File: config.mk
export PLATFORM = ihp-sg13g2
export DESIGN_NAME = alu_muldiv
export DESIGN_NICKNAME = d
export VERILOG_FILES = /design/src/rtl/alu_muldiv.sv
export SDC_FILE = /design/constraint.sdc
export NUM_CORES = 1
export LEC_CHECK = 0
export ABC_CLOCK_PERIOD_IN_PS = 2600
export BUFFER_PORTS_ARGS = -buffer_cell sg13g2_buf_4
export CORE_MARGIN = 20
export CORE_UTILIZATION = 45
export DETAILED_ROUTE_END_ITERATION = 12
export PLACE_DENSITY = 0.59
export RECOVER_POWER = 25
export REMOVE_ABC_BUFFERS = 1
export SLEW_MARGIN = 20
export SYNTH_ARGS = -nofsm -noshare
export SYNTH_HDL_FRONTEND = slang
export SYNTH_SLANG_ARGS = --single-unit
File: constraint.sdc
create_clock -name clk -period 2.6 [get_ports clk]
set_input_delay 0.26 -clock clk [delete_from_list [all_inputs] [get_ports clk]]
set_output_delay 0.26 -clock clk [all_outputs]
set_load 0.1 [all_outputs]
File: src/rtl/alu_muldiv.sv
// Iterative multiply/divide unit with architectural HI/LO registers.
// MULT/MULTU use shift-add, DIV/DIVU use restoring division, one bit per clock.
module alu_muldiv #(
  parameter int WIDTH = 32,
  parameter int CNT_W = $clog2(WIDTH+1)
) (
  input  logic             clk,
  input  logic             reset,
  input  logic             start,
  input  logic [2:0]       op,
  input  logic [WIDTH-1:0] src_a,
  input  logic [WIDTH-1:0] src_b,
  output logic             busy,
  output logic             done,
  output logic             div_by_zero,
  output logic [WIDTH-1:0] hi,
  output logic [WIDTH-1:0] lo
);

  localparam logic [2:0] OP_MULTU = 3'b000;
  localparam logic [2:0] OP_MULT  = 3'b001;
  localparam logic [2:0] OP_DIVU  = 3'b010;
  localparam logic [2:0] OP_DIV   = 3'b011;
  localparam logic [2:0] OP_MTHI  = 3'b100;
  localparam logic [2:0] OP_MTLO  = 3'b101;

  typedef enum logic [1:0] {S_IDLE, S_RUN, S_FINISH} state_t;

  state_t               state_q;
  logic [CNT_W-1:0]     cnt_q;
  logic                 is_div_q, neg_q, neg_rem_q, dbz_q;
  logic [2*WIDTH-1:0]   acc_q;
  logic [WIDTH:0]       rem_q;
  logic [WIDTH-1:0]     opb_q;
  logic                 busy_q, done_q, dbz_out_q;
  logic [WIDTH-1:0]     hi_q, lo_q;

  logic                 sa, sb;
  logic [WIDTH-1:0]     mag_a, mag_b;
  logic [WIDTH:0]       msum;
  logic [WIDTH+1:0]     dshift, diff;
  logic                 qbit;
  logic [2*WIDTH-1:0]   mul_d, div_d, prod;
  logic [WIDTH:0]       rem_d;
  logic [WIDTH-1:0]     quo_fin, rem_fin;

  function automatic logic [WIDTH-1:0] neg_if(input logic n, input logic [WIDTH-1:0] v);
    return n ? (~v + WIDTH'(1)) : v;
  endfunction

  function automatic logic [2*WIDTH-1:0] neg2_if(input logic n, input logic [2*WIDTH-1:0] v);
    return n ? (~v + (2*WIDTH)'(1)) : v;
  endfunction

  always_comb begin
    // Sign extraction only for the signed ops; the most-negative value maps to itself, which is its correct unsigned magnitude.
    sa    = op[0] & src_a[WIDTH-1];
    sb    = op[0] & src_b[WIDTH-1];
    mag_a = neg_if(sa, src_a);
    mag_b = neg_if(sb, src_b);

    msum  = {1'b0, acc_q[2*WIDTH-1:WIDTH]} + (acc_q[0] ? {1'b0, opb_q} : '0);
    mul_d = {msum, acc_q[WIDTH-1:1]};

    dshift = {rem_q, acc_q[WIDTH-1]};
    diff   = dshift - {2'b00, opb_q};
    qbit   = 1'b0;
    rem_d  = dshift[WIDTH:0];
    if (!diff[WIDTH+1]) begin
      qbit  = 1'b1;
      rem_d = diff[WIDTH:0];
    end
    div_d = {acc_q[2*WIDTH-1:WIDTH], acc_q[WIDTH-2:0], qbit};

    prod    = neg2_if(neg_q, acc_q);
    quo_fin = neg_if(neg_q, acc_q[WIDTH-1:0]);
    rem_fin = neg_if(neg_rem_q, rem_q[WIDTH-1:0]);
  end

  always_ff @(posedge clk) begin
    if (reset) begin
      state_q   <= S_IDLE;
      busy_q    <= 1'b0;
      done_q    <= 1'b0;
      dbz_out_q <= 1'b0;
      hi_q      <= '0;
      lo_q      <= '0;
    end else begin
      done_q    <= 1'b0;
      dbz_out_q <= 1'b0;
      case (state_q)
        S_IDLE: begin
          if (start) begin
            case (op)
              OP_MULTU, OP_MULT: begin
                acc_q    <= {{WIDTH{1'b0}}, mag_b};
                opb_q    <= mag_a;
                neg_q    <= sa ^ sb;
                is_div_q <= 1'b0;
                dbz_q    <= 1'b0;
                cnt_q    <= CNT_W'(WIDTH);
                busy_q   <= 1'b1;
                state_q  <= S_RUN;
              end
              OP_DIVU, OP_DIV: begin
                acc_q     <= {{WIDTH{1'b0}}, mag_a};
                rem_q     <= '0;
                opb_q     <= mag_b;
                neg_q     <= sa ^ sb;
                neg_rem_q <= sa;
                is_div_q  <= 1'b1;
                dbz_q     <= (src_b == '0);
                cnt_q     <= CNT_W'(WIDTH);
                busy_q    <= 1'b1;
                state_q   <= (src_b == '0) ? S_FINISH : S_RUN;
              end
              OP_MTHI: begin
                hi_q   <= src_a;
                done_q <= 1'b1;
              end
              OP_MTLO: begin
                lo_q   <= src_a;
                done_q <= 1'b1;
              end
              default: ;
            endcase
          end
        end
        S_RUN: begin
          acc_q <= is_div_q ? div_d : mul_d;
          if (is_div_q) rem_q <= rem_d;
          cnt_q <= cnt_q - CNT_W'(1);
          if (cnt_q == CNT_W'(1)) state_q <= S_FINISH;
        end
        S_FINISH: begin
          state_q   <= S_IDLE;
          busy_q    <= 1'b0;
          done_q    <= 1'b1;
          dbz_out_q <= dbz_q;
          if (!dbz_q) begin
            if (is_div_q) begin
              hi_q <= rem_fin;
              lo_q <= quo_fin;
            end else begin
              hi_q <= prod[2*WIDTH-1:WIDTH];
              lo_q <= prod[WIDTH-1:0];
            end
          end
        end
        default: state_q <= S_IDLE;
      endcase
    end
  end

  assign busy        = busy_q;
  assign done        = done_q;
  assign div_by_zero = dbz_out_q;
  assign hi          = hi_q;
  assign lo          = lo_q;

endmodule

==> out/qor.yml, run 1 <==
place:
  io_buffers: 136
  dpl_cell_area_mm2: 0.03847
  hpwl_mm: 79.30
  gp_congestion: 0.5733
cells_and_area:
  drive_gt1_frac: 0.06066
  layout_commonest_cell: "buf_1"
  layout_common_cells: "buf_1, nand2_1, o21ai_1, a21oi_1, nor2_1"
  fill_cells: 4726
  n_antenna_cell: 0
  utilization: 0.5190
  syn_to_final_growth_pct: 13.66
  layout.nets: 3334
  finalInstanceArea_mm2: 0.04001
worst_setup_path:
  cpLargestDelayFamily: "buffers and inverters"
  path_class: "flop to flop"
  slowest_delay_ns: 0.25
  path_max_fanout: 4
  cp-start-kind: "flop"
  worstPathRequired_ns: 2.74
  worstPathCellList: "nor4_2 > nand4_1 > buf_1 > buf_1 > buf_1 > buf_1 > buf_1 > buf_1 > buf_1 > buf_1 > buf_1 > buf_1 > buf_1 > buf_1 > buf_1 > buf_1 > buf_1 > buf_1 > o21ai_1 > xnor2_1 > o21ai_1 > o21ai_1 > nor2_1 > nor2_1"
  end_kind: "flop"
  path_common_cell: "buf_1"
  critical_path_buf_inv_count: 16
  arrival_ns: 2.80
  slowest_stage: "nor4_2"
power:
  peakVddDrop_uv: 12650
  powerDensity_mw_per_mm2: 320.5
  leakagePower_nw: 2467
  total_power_mw: 12.82
worst_hold_path:
  hp-class: "input port to flop"
floorplan:
  rows: 73
  dieHeight_um: 319.7
  ios: 137
  die_w_um: 319.7
  die_area_mm2: 0.1022
  coreArea_mm2: 0.07709
  start_util: 0.4566
  nWellTaps: 0
grt:
  grt_overflow: 0
  grt_pass1_vias: 20150
  track_usage: 0.1187
  grt_pass1_wl_mm: 142.3
  grt_max_degree: 9
  grt_antenna_before_repair: 0
timing:
  layout_min_cycle_time_ns: 2.665
  finClkSkew_ns: 0.01335
  hold_slack_ns: 0.2060
  slew_headroom: 0.7494
  rsz0062_at_grt: "yes"
  hold_violations: 0
  drv_fanout: 0
  max_freq_mhz: 375.2
  maxSlewViolCount: 0
  timing.final.crit_share: 1.025
  setup-tns-final_ns: -0.06498
  worstMarginPinSlew_ns: 0.6282
  setup_ws_ns: -0.06498
  setup_viol: 1
synth:
  synthMuxAreaShare: 0.02268
  yosysWarnings: 1
  synth_cells: 2857
  synth-seq-area-share: 0.2895
  synth_area_mm2: 0.03520
  synth_cell_types: 34
  synthTopCellsByArea: "dfrbpq_1, o21ai_1, nand2_1, xnor2_1, buf_1"
  synth_top_area_cell: "dfrbpq_1"
  synthSimpleGateAreaFrac: 0.2984
  yosys.area_share.xor_xnor: 0.1002
  ys_ff_latch: 208
  synth_compound_area_frac: 0.1897
  synth_comb_area_leader: "simple AND/OR/NAND/NOR gates"
  syn_avg_cell_area_um2: 12.32
  post-synth-top-area-fraction: 0.2895
  synth_ff_type: "dfrbpq_1"
cts:
  cts.clk_slew.worst_paths_ns: 0.02
  htree_levels: 2
  ctsHoldBuffers: 0
  clk_path_buf_depth: 3
  cts_tree: "done"
  root_buffer: "buf_16"
  cts_inserted_buffers: 31
  clkSinkCount: 208
  clk_latency_ns: 0.27
drt:
  post_drt_wl_per_cell_um: 29.49
  antenna_left: 0
  drc_errors: 0
  routed_wl_mm: 96.26
  vias_per_cell: 6.438
  drt_iter0_markers: 1378
  vias: 21010
  first_pass_iters: 5
run:
  maxCapViolCount: 0
status:
  violations: "negative setup slack"
  outcome: "complete, but fails checks"
==> worst reg2reg max path, delay by kind of cell, from the launching register on <==
| family | cells | stage delay [ns] |
|---|---|---|
| flip-flops | 1 | 0.22 |
| XOR/XNOR | 1 | 0.15 |
| AND/OR/NAND/NOR | 4 | 0.59 |
| buffers and inverters | 16 | 1.16 |
| AO/OA/AOI/OAI | 3 | 0.43 |
==> where the power goes <==
part	internal [mW]	switching, mW	total, mW
registers	5.07	0.530	5.60
logic	1.61	2.71	4.32
clock network	1.85	1.05	2.90
total	8.53	4.29	12.8
==> layout make-up <==
| cell class | instances | area, um2 | share of cell area |
|---|---|---|---|
| multi-input combinational | 2189 | 21630 | 0.5407 |
| sequential | 208 | 10210 | 0.2552 |
| timing repair buffer | 544 | 4712 | 0.1178 |
| tie | 208 | 1510 | 0.03773 |
| clock buffer | 33 | 1497 | 0.03741 |
| inverter | 82 | 448.2 | 0.01120 |
==> flip-flops by register name, summed over array words and instances (netlist names) <==
register,cells
done,1
dbz_q,1
acc_q,64
cnt_q,6
opb_q,32
lo,32
div_by_zero,1
neg_q,1
is_div_q,1
busy,1
rem_q,33
neg_rem_q,1
hi,32
state_q,2
==> per-stage QoR <==
step | instances | setup WS [ns]
after CTS | 3228 | 0.005435
after global placement | 3193 | 0.01334
after detailed placement | 3193 | -0.04544
final | 3264 | -0.06498
after global routing | 3264 | -0.1803
after floorplan | 2687 | -1.019
==> what timing repair did <==
action,CTS,global route
pin swaps,6,34
gates resized for setup,1,52
setup endpoints to repair,3,65
setup buffers,2,37
==> kinds of logic after synthesis <==
family                    Yosys count
AOI/OAI and AO/OA                 695
xor gates and xnor gates          243
buffers and inverters             459
DFF                               208
muxes                              44
other                               1
and+or+nand+nor                  1207
==> synth_stat cells, types with 44 or more instances <==
cell / n
inv_1: 82
xnor2_1: 151
buf_2: 67
nor2b_1: 45
nand3_1: 66
o21ai_1: 341
buf_1: 290
a22oi_1: 76
mux2_1: 44
nand2b_1: 70
dfrbpq_1: 208
nand2_1: 397
a21oi_1: 225
nor4_1: 68
and2_1: 62
nor3_1: 75
xor2_1: 92
nor2_1: 218
nand4_1: 101
==> path summary, 6_finish.rpt <==
path,depth (start not counted),from,slack [ns],end
max,24,acc_q[31],-0.06,hi[4]
max reg2reg,24,acc_q[31],-0.06,hi[4]
min reg2reg,2,lo[24],0.29,lo[24]
min,3,op[0],0.21,neg_q
==> layer usage <==
| layer | part of all wire | track usage | up-vias | wire, um |
|---|---|---|---|---|
| Metal1 | - | - | 10440 | - |
| Metal2 | 0.49 | 0.2876 | 9810 | 47070 |
| Metal3 | 0.46 | 0.1941 | 751 | 43990 |
| Metal4 | 0.054 | 0.002546 | 7 | 5190 |
| Metal5 | 0.00016 | 0 | - | 15 |
Note: power is estimated with default switching activity, not from simulation.
==> run 2, diff against run 1 <==
BUFFER_PORTS_ARGS = unset   (was -buffer_cell sg13g2_buf_4)
DONT_BUFFER_PORTS = 1   (was unset)
MAX_ROUTING_LAYER = Metal4   (was unset)
PLACE_DENSITY = 0.57   (was 0.59)
==> run 2 against run 1 <==
  * The run now ends clean
  * Sequential share of layout area is 0.87 points higher
  * Combinational power is 4.9% lower
  * Via count decreased by 1.7%
  * Flip-flop and latch count unchanged
  * Cell count is 3.7% lower
  * Clock power barely moved
  * Die area unchanged
  * Routed wire length is 0.24% higher
  * Global-route usage up 4.6 points
  * Clock-buffer cell count is the same
  * Core utilization is 1.7 points lower
  * Largest cell class unchanged
  * Largest power group unchanged
  * Highest routed layer is now Metal4
==> out/qor.yml, run 2 (synthesis results as in run 1) <==
cells_and_area:
  largest_reg_flops: 64
  utilization: 0.5016
  layout_common_cells: "nand2_1, buf_1, o21ai_1, a21oi_1, nor2_1"
  layout_commonest_cell: "nand2_1"
  layout.nets: 3214
  reg.largest.list: "acc_q (64), rem_q (33)"
  fill_cells: 4753
  syn_to_final_growth_pct: 9.834
  drive_gt1_frac: 0.03785
  top_register: "acc_q"
  n_antenna_cell: 0
power:
  peakVddDrop_uv: 6965
  powerDensity_mw_per_mm2: 329.5
  sw_frac_of_total: 0.3348
  p_switching_mw: 4.265
  p_clk_frac: 0.230
  seqPwrFrac: 0.448
  power.share.combinational: 0.322
  p_int_mw: 8.472
  leakagePower_nw: 2537
cts:
  root_buffer: "buf_16"
  clk_path_buf_depth: 3
  clk_latency_ns: 0.27
  clkSinkCount: 208
  cts.clk_slew.worst_paths_ns: 0.03
  htree_levels: 2
  cts_inserted_buffers: 31
  cts_tree: "done"
status:
  outcome: "complete, no violations"
drt:
  vias_per_cell: 6.570
  drc_errors: 0
  vias: 20660
  antenna_left: 0
  drt_iter0_markers: 1351
  first_pass_iters: 5
  routed_wl_mm: 96.49
  post_drt_wl_per_cell_um: 30.69
worst_hold_path:
  min_to: "lo[7]"
  hold_start: "reset"
  hp-class: "input port to flop"
  worstHoldPathCells: 1
worst_setup_path:
  path_class: "flop to flop"
  path_common_cell: "buf_1"
  worstPathRequired_ns: 2.73
  arrival_ns: 2.68
  rr_startpoint: "acc_q[0]"
  slowest_stage: "or4_1"
  rr_worst_depth: 25
  path_max_fanout: 3
  end_kind: "flop"
  r2r_slack_ns: 0.05
  cp-start-kind: "flop"
  timing.rr.end: "lo[10]"
  slowest_delay_ns: 0.23
grt:
  grt_antenna_before_repair: 0
  track_usage: 0.1643
  grt_max_degree: 58
  grt_overflow: 0
  grt_pass1_wl_mm: 142.0
  grt_pass1_vias: 19880
floorplan:
  dieHeight_um: 319.7
  nWellTaps: 0
  ios: 137
  start_util: 0.4566
  rows: 73
  die_area_mm2: 0.1022
  die_w_um: 319.7
  coreArea_mm2: 0.07709
timing:
  maxSlewViolCount: 0
  setup-tns-final_ns: 0
  timing.final.crit_share: 0.9807
  hold_violations: 0
  drv_fanout: 0
  slew_headroom: 0.7957
  setup_viol: 0
  finClkSkew_ns: 0.008187
  layout_min_cycle_time_ns: 2.550
  worstMarginPinSlew_ns: 0.5122
  max_freq_mhz: 392.2
place:
  hpwl_mm: 78.20
  io_buffers: 0
  gp_congestion: 0.6842
run:
  maxCapViolCount: 0
==> run 2: changes by cell type in the layout (fill, tap and decap cells not counted), moves of 2 or more <==
cell	before	now
nor3_1	69	71
buf_1	423	382
dfrbpq_1	197	202
nor4_2	14	18
buf_8	6	9
nor2b_2	2	4
nor3_2	10	8
buf_4	84	10
nor2b_1	43	41
buf_2	31	23
nor4_1	63	59
dfrbpq_2	11	6
==> run 2: area by class of cell <==
type | instances | area (um2) | share of cell area
clock buffers | 33 | 1497 | 0.03872
inverters | 82 | 446.3 | 0.01154
multi-input cells | 2189 | 21670 | 0.5605
flip-flops and latches | 208 | 10200 | 0.2638
tie cells | 208 | 1510 | 0.03904
repair buffers | 424 | 3339 | 0.08635
==> run 2: what timing repair did <==
item                                    4_1_cts  5_1_grt
hold buffers                                  0        0
resized for setup                             5       38
endpoints found under the setup margin        9       67
setup buffers                                 3       62
gates cloned                                  0        0
pin swaps                                     3       34
==> run 2: power groups by stage <==
stage	registers, mW	clock network [mW]	logic [mW]
finish	5.71	2.93	4.11
CTS	5.69	2.94	3.95
global placement	5.72	0	3.87
global route	5.77	3.06	4.51
detailed placement	5.73	0	3.91
floorplan	5.83	0	2.44
==> run 2: metal layers <==
| layer | routed length (um) | share of wire | track usage | vias up |
|---|---|---|---|---|
| Metal1 | - | - | - | 10190 |
| Metal2 | 47120 | 0.49 | 0.2844 | 9674 |
| Metal3 | 44280 | 0.46 | 0.1971 | 788 |
| Metal4 | 5090 | 0.053 | 0.002796 | 0 |
| Metal5 | 0 | 0 | - | - |
==> run 2: how the worst max path moves through the flow <==
stage	depth (start not counted)	end	from
3_3_place_gp	15	acc_q[57]	acc_q[0]
5_1_grt	25	lo[10]	acc_q[2]
4_1_cts	13	hi[28]	acc_q[0]
6_report	25	lo[10]	acc_q[0]
3_5_place_dp	15	acc_q[61]	acc_q[0]
2_1_floorplan	5	rem_q[10]	is_div_q
==> run 2: per-stage QoR <==
| step | hold WS [ns] | cells | cell area, um2 | worst slack [ns] | power [mW] |
|---|---|---|---|---|---|
| final | 0.05895 | 3144 | 38660 | 0.05029 | 12.74 |
| after global routing | 0.02898 | 3144 | 38660 | -0.1774 | 13.34 |
| after CTS | 0.03913 | 3082 | 38000 | 0.008737 | 12.58 |
| after detailed placement | 0.2880 | 3046 | 36440 | -0.1240 | 9.644 |
| after global placement | 0.2904 | 3046 | 36440 | -0.1045 | 9.590 |
| after floorplan | 0.2700 | 2687 | 33660 | -1.019 | 8.264 |
==> run 2: worst max-delay path: cells and delay by family, from the launching register on <==
kind / cells / cell delay (ns)
AO/OA/AOI/OAI: 3 / 0.30
XOR/XNOR: 1 / 0.09
buffers and inverters: 17 / 1.25
flip-flops: 1 / 0.19
AND/OR/NAND/NOR: 4 / 0.58
==> run 3, diff against run 2 <==
CELL_PAD_IN_SITES_DETAIL_PLACEMENT = 1   (was unset)
CELL_PAD_IN_SITES_GLOBAL_PLACEMENT = 1   (was unset)
CTS_BUF_LIST = sg13g2_buf_8   (was unset)
PLACE_DENSITY = 0.73   (was 0.57)
==> run 3 against run 2 <==
  * The run now ends with max-fanout violations unresolved
  * Core utilization fell by 1.4 points
  * Hold slack got worse by 0.041 ns
  * Clock power fell by 35%
  * Largest cell class unchanged
==> out/qor.yml, run 3 (synthesis results as in run 1) <==
worst_setup_path:
  cp-start-kind: "flop"
  rr_worst_depth: 16
  worstPathRequired_ns: 2.78
  path_max_fanout: 7
  r2r_slack_ns: 0.10
  arrival_ns: 2.68
  timing.rr.end: "acc_q[62]"
  end_kind: "flop"
  path_class: "flop to flop"
  rr_startpoint: "opb_q[11]"
  setup.worst_path.start: "opb_q[11]"
floorplan:
  die_w_um: 319.7
  rows: 73
  coreArea_mm2: 0.07709
  start_util: 0.4566
  nWellTaps: 0
  ios: 137
  die_area_mm2: 0.1022
  dieHeight_um: 319.7
timing:
  timing.final.crit_share: 0.9615
  setup-tns-final_ns: 0
  rsz0062_at_grt: "yes"
  drv_fanout: 1
  slew_headroom: 0.7287
  layout_min_cycle_time_ns: 2.500
  hold_slack_ns: 0.01759
  hold_violations: 0
  setup_viol: 0
  worstMarginPinSlew_ns: 0.6802
  maxSlewViolCount: 0
  finClkSkew_ns: 0.01322
  max_freq_mhz: 400.0
cells_and_area:
  utilization: 0.4879
  syn_to_final_growth_pct: 6.845
  layout_commonest_cell: "nand2_1"
  top_register: "acc_q"
  fin_cells: 3102
  largest_reg_flops: 64
  n_antenna_cell: 0
  reg.largest.list: "acc_q (64), rem_q (33)"
  layout.nets: 3167
  drive_gt1_frac: 0.04191
  layout_common_cells: "nand2_1, o21ai_1, buf_1, a21oi_1, nor2_1"
  finalInstanceArea_mm2: 0.03761
cts:
  htree_levels: 2
  clk_latency_ns: 0.31
  clk_path_buf_depth: 3
  cts.clk_slew.worst_paths_ns: 0.04
  clkSinkCount: 208
  cts_tree: "done"
  cts_inserted_buffers: 32
  root_buffer: "buf_8"
worst_hold_path:
  worstHoldPathCells: 1
  hp-class: "input port to flop"
  min_to: "lo[18]"
  hold_start: "reset"
drt:
  antenna_left: 0
  first_pass_iters: 5
  post_drt_wl_per_cell_um: 33.24
  drc_errors: 0
  routed_wl_mm: 103.1
  vias: 20710
  drt_iter0_markers: 1297
  vias_per_cell: 6.676
place:
  hpwl_mm: 84.94
  dpl_cell_area_mm2: 0.03636
  gp_congestion: 0.6591
  io_buffers: 0
  place_inst: 3040
status:
  violations: "max-fanout violations"
  outcome: "complete, but fails checks"
grt:
  grt_pass1_wl_mm: 154.2
  grt_pass1_vias: 20700
  grt_antenna_before_repair: 0
  grt_max_degree: 54
  grt_overflow: 0
  track_usage: 0.1783
power:
  sw_frac_of_total: 0.3561
  p_int_mw: 7.556
  p_switching_mw: 4.181
  peakVddDrop_uv: 6644
  p_clk_frac: 0.161
  powerDensity_mw_per_mm2: 312.1
  seqPwrFrac: 0.487
  leakagePower_nw: 2273
  power.share.combinational: 0.352
run:
  maxCapViolCount: 0
==> run 3: layout make-up <==
type                            instances  area (um2)
Multi-Input combinational cell       2189       21650
Clock buffer                           33       778.4
Timing Repair Buffer                  376        2983
Sequential cell                       208       10210
Tie cell                              208        1510
Inverter                               82       448.2
Fill cell                            5855       39480
Clock inverter                          6       36.29
==> run 3: repair_timing <==
item	in CTS	in global routing
pin swaps	3	21
hold buffers	1	1
resized for setup	3	44
setup buffers	1	20
endpoints found under the hold margin	5	12
setup endpoints to repair	4	59
==> run 3: how the worst max path moves through the flow <==
stage          slack [ns]        end  depth (start not counted)
6_report             0.10  acc_q[62]                         16
5_1_grt             -0.04  acc_q[62]                         16
4_1_cts              0.01     hi[26]                         12
3_5_place_dp        -0.09  acc_q[61]                         15
3_3_place_gp        -0.08  acc_q[61]                         15
2_1_floorplan       -1.02  rem_q[10]                          5
==> run 3: critical path: stages, from the launching register on <==
cell and delay [ns]:
dfrbpq_2 0.23, buf_4 0.14, xor2_1 0.13, nand3_1 0.14
a221oi_1 0.21, and4_1 0.19, a221oi_1 0.15, buf_1 0.12
nor3_2 0.12, o21ai_1 0.11, a21o_1 0.15, and3_1 0.10
o21ai_1 0.20, buf_1 0.13, nand4_1 0.10, o21ai_1 0.07
o21ai_1 0.08
==> run 3: power groups by stage <==
| stage | clock [mW] | sequential, mW | combinational (mW) |
|---|---|---|---|
| 3_5_place_dp | 0 | 5.75 | 3.94 |
| 3_3_place_gp | 0 | 5.74 | 3.81 |
| 2_1_floorplan | 0 | 5.83 | 2.44 |
| 5_1_grt | 2.03 | 5.78 | 4.53 |
| 4_1_cts | 1.89 | 5.71 | 3.97 |
| 6_report | 1.89 | 5.72 | 4.13 |
==> run 3: through the flow <==
stage | worst slack (ns) | total power, mW
global placement | -0.08198 | 9.543
finish | 0.1000 | 11.74
CTS | 0.009671 | 11.57
floorplan | -1.019 | 8.264
detailed placement | -0.09348 | 9.692
global route | -0.04382 | 12.34
==> run 3: layer usage <==
layer   up-vias  track usage  wire (um)
Metal5        -            -          0
Metal4        0     0.004341       5016
Metal3      735       0.2069      46610
Metal2     9856       0.3160      51490
Metal1    10120            -          -
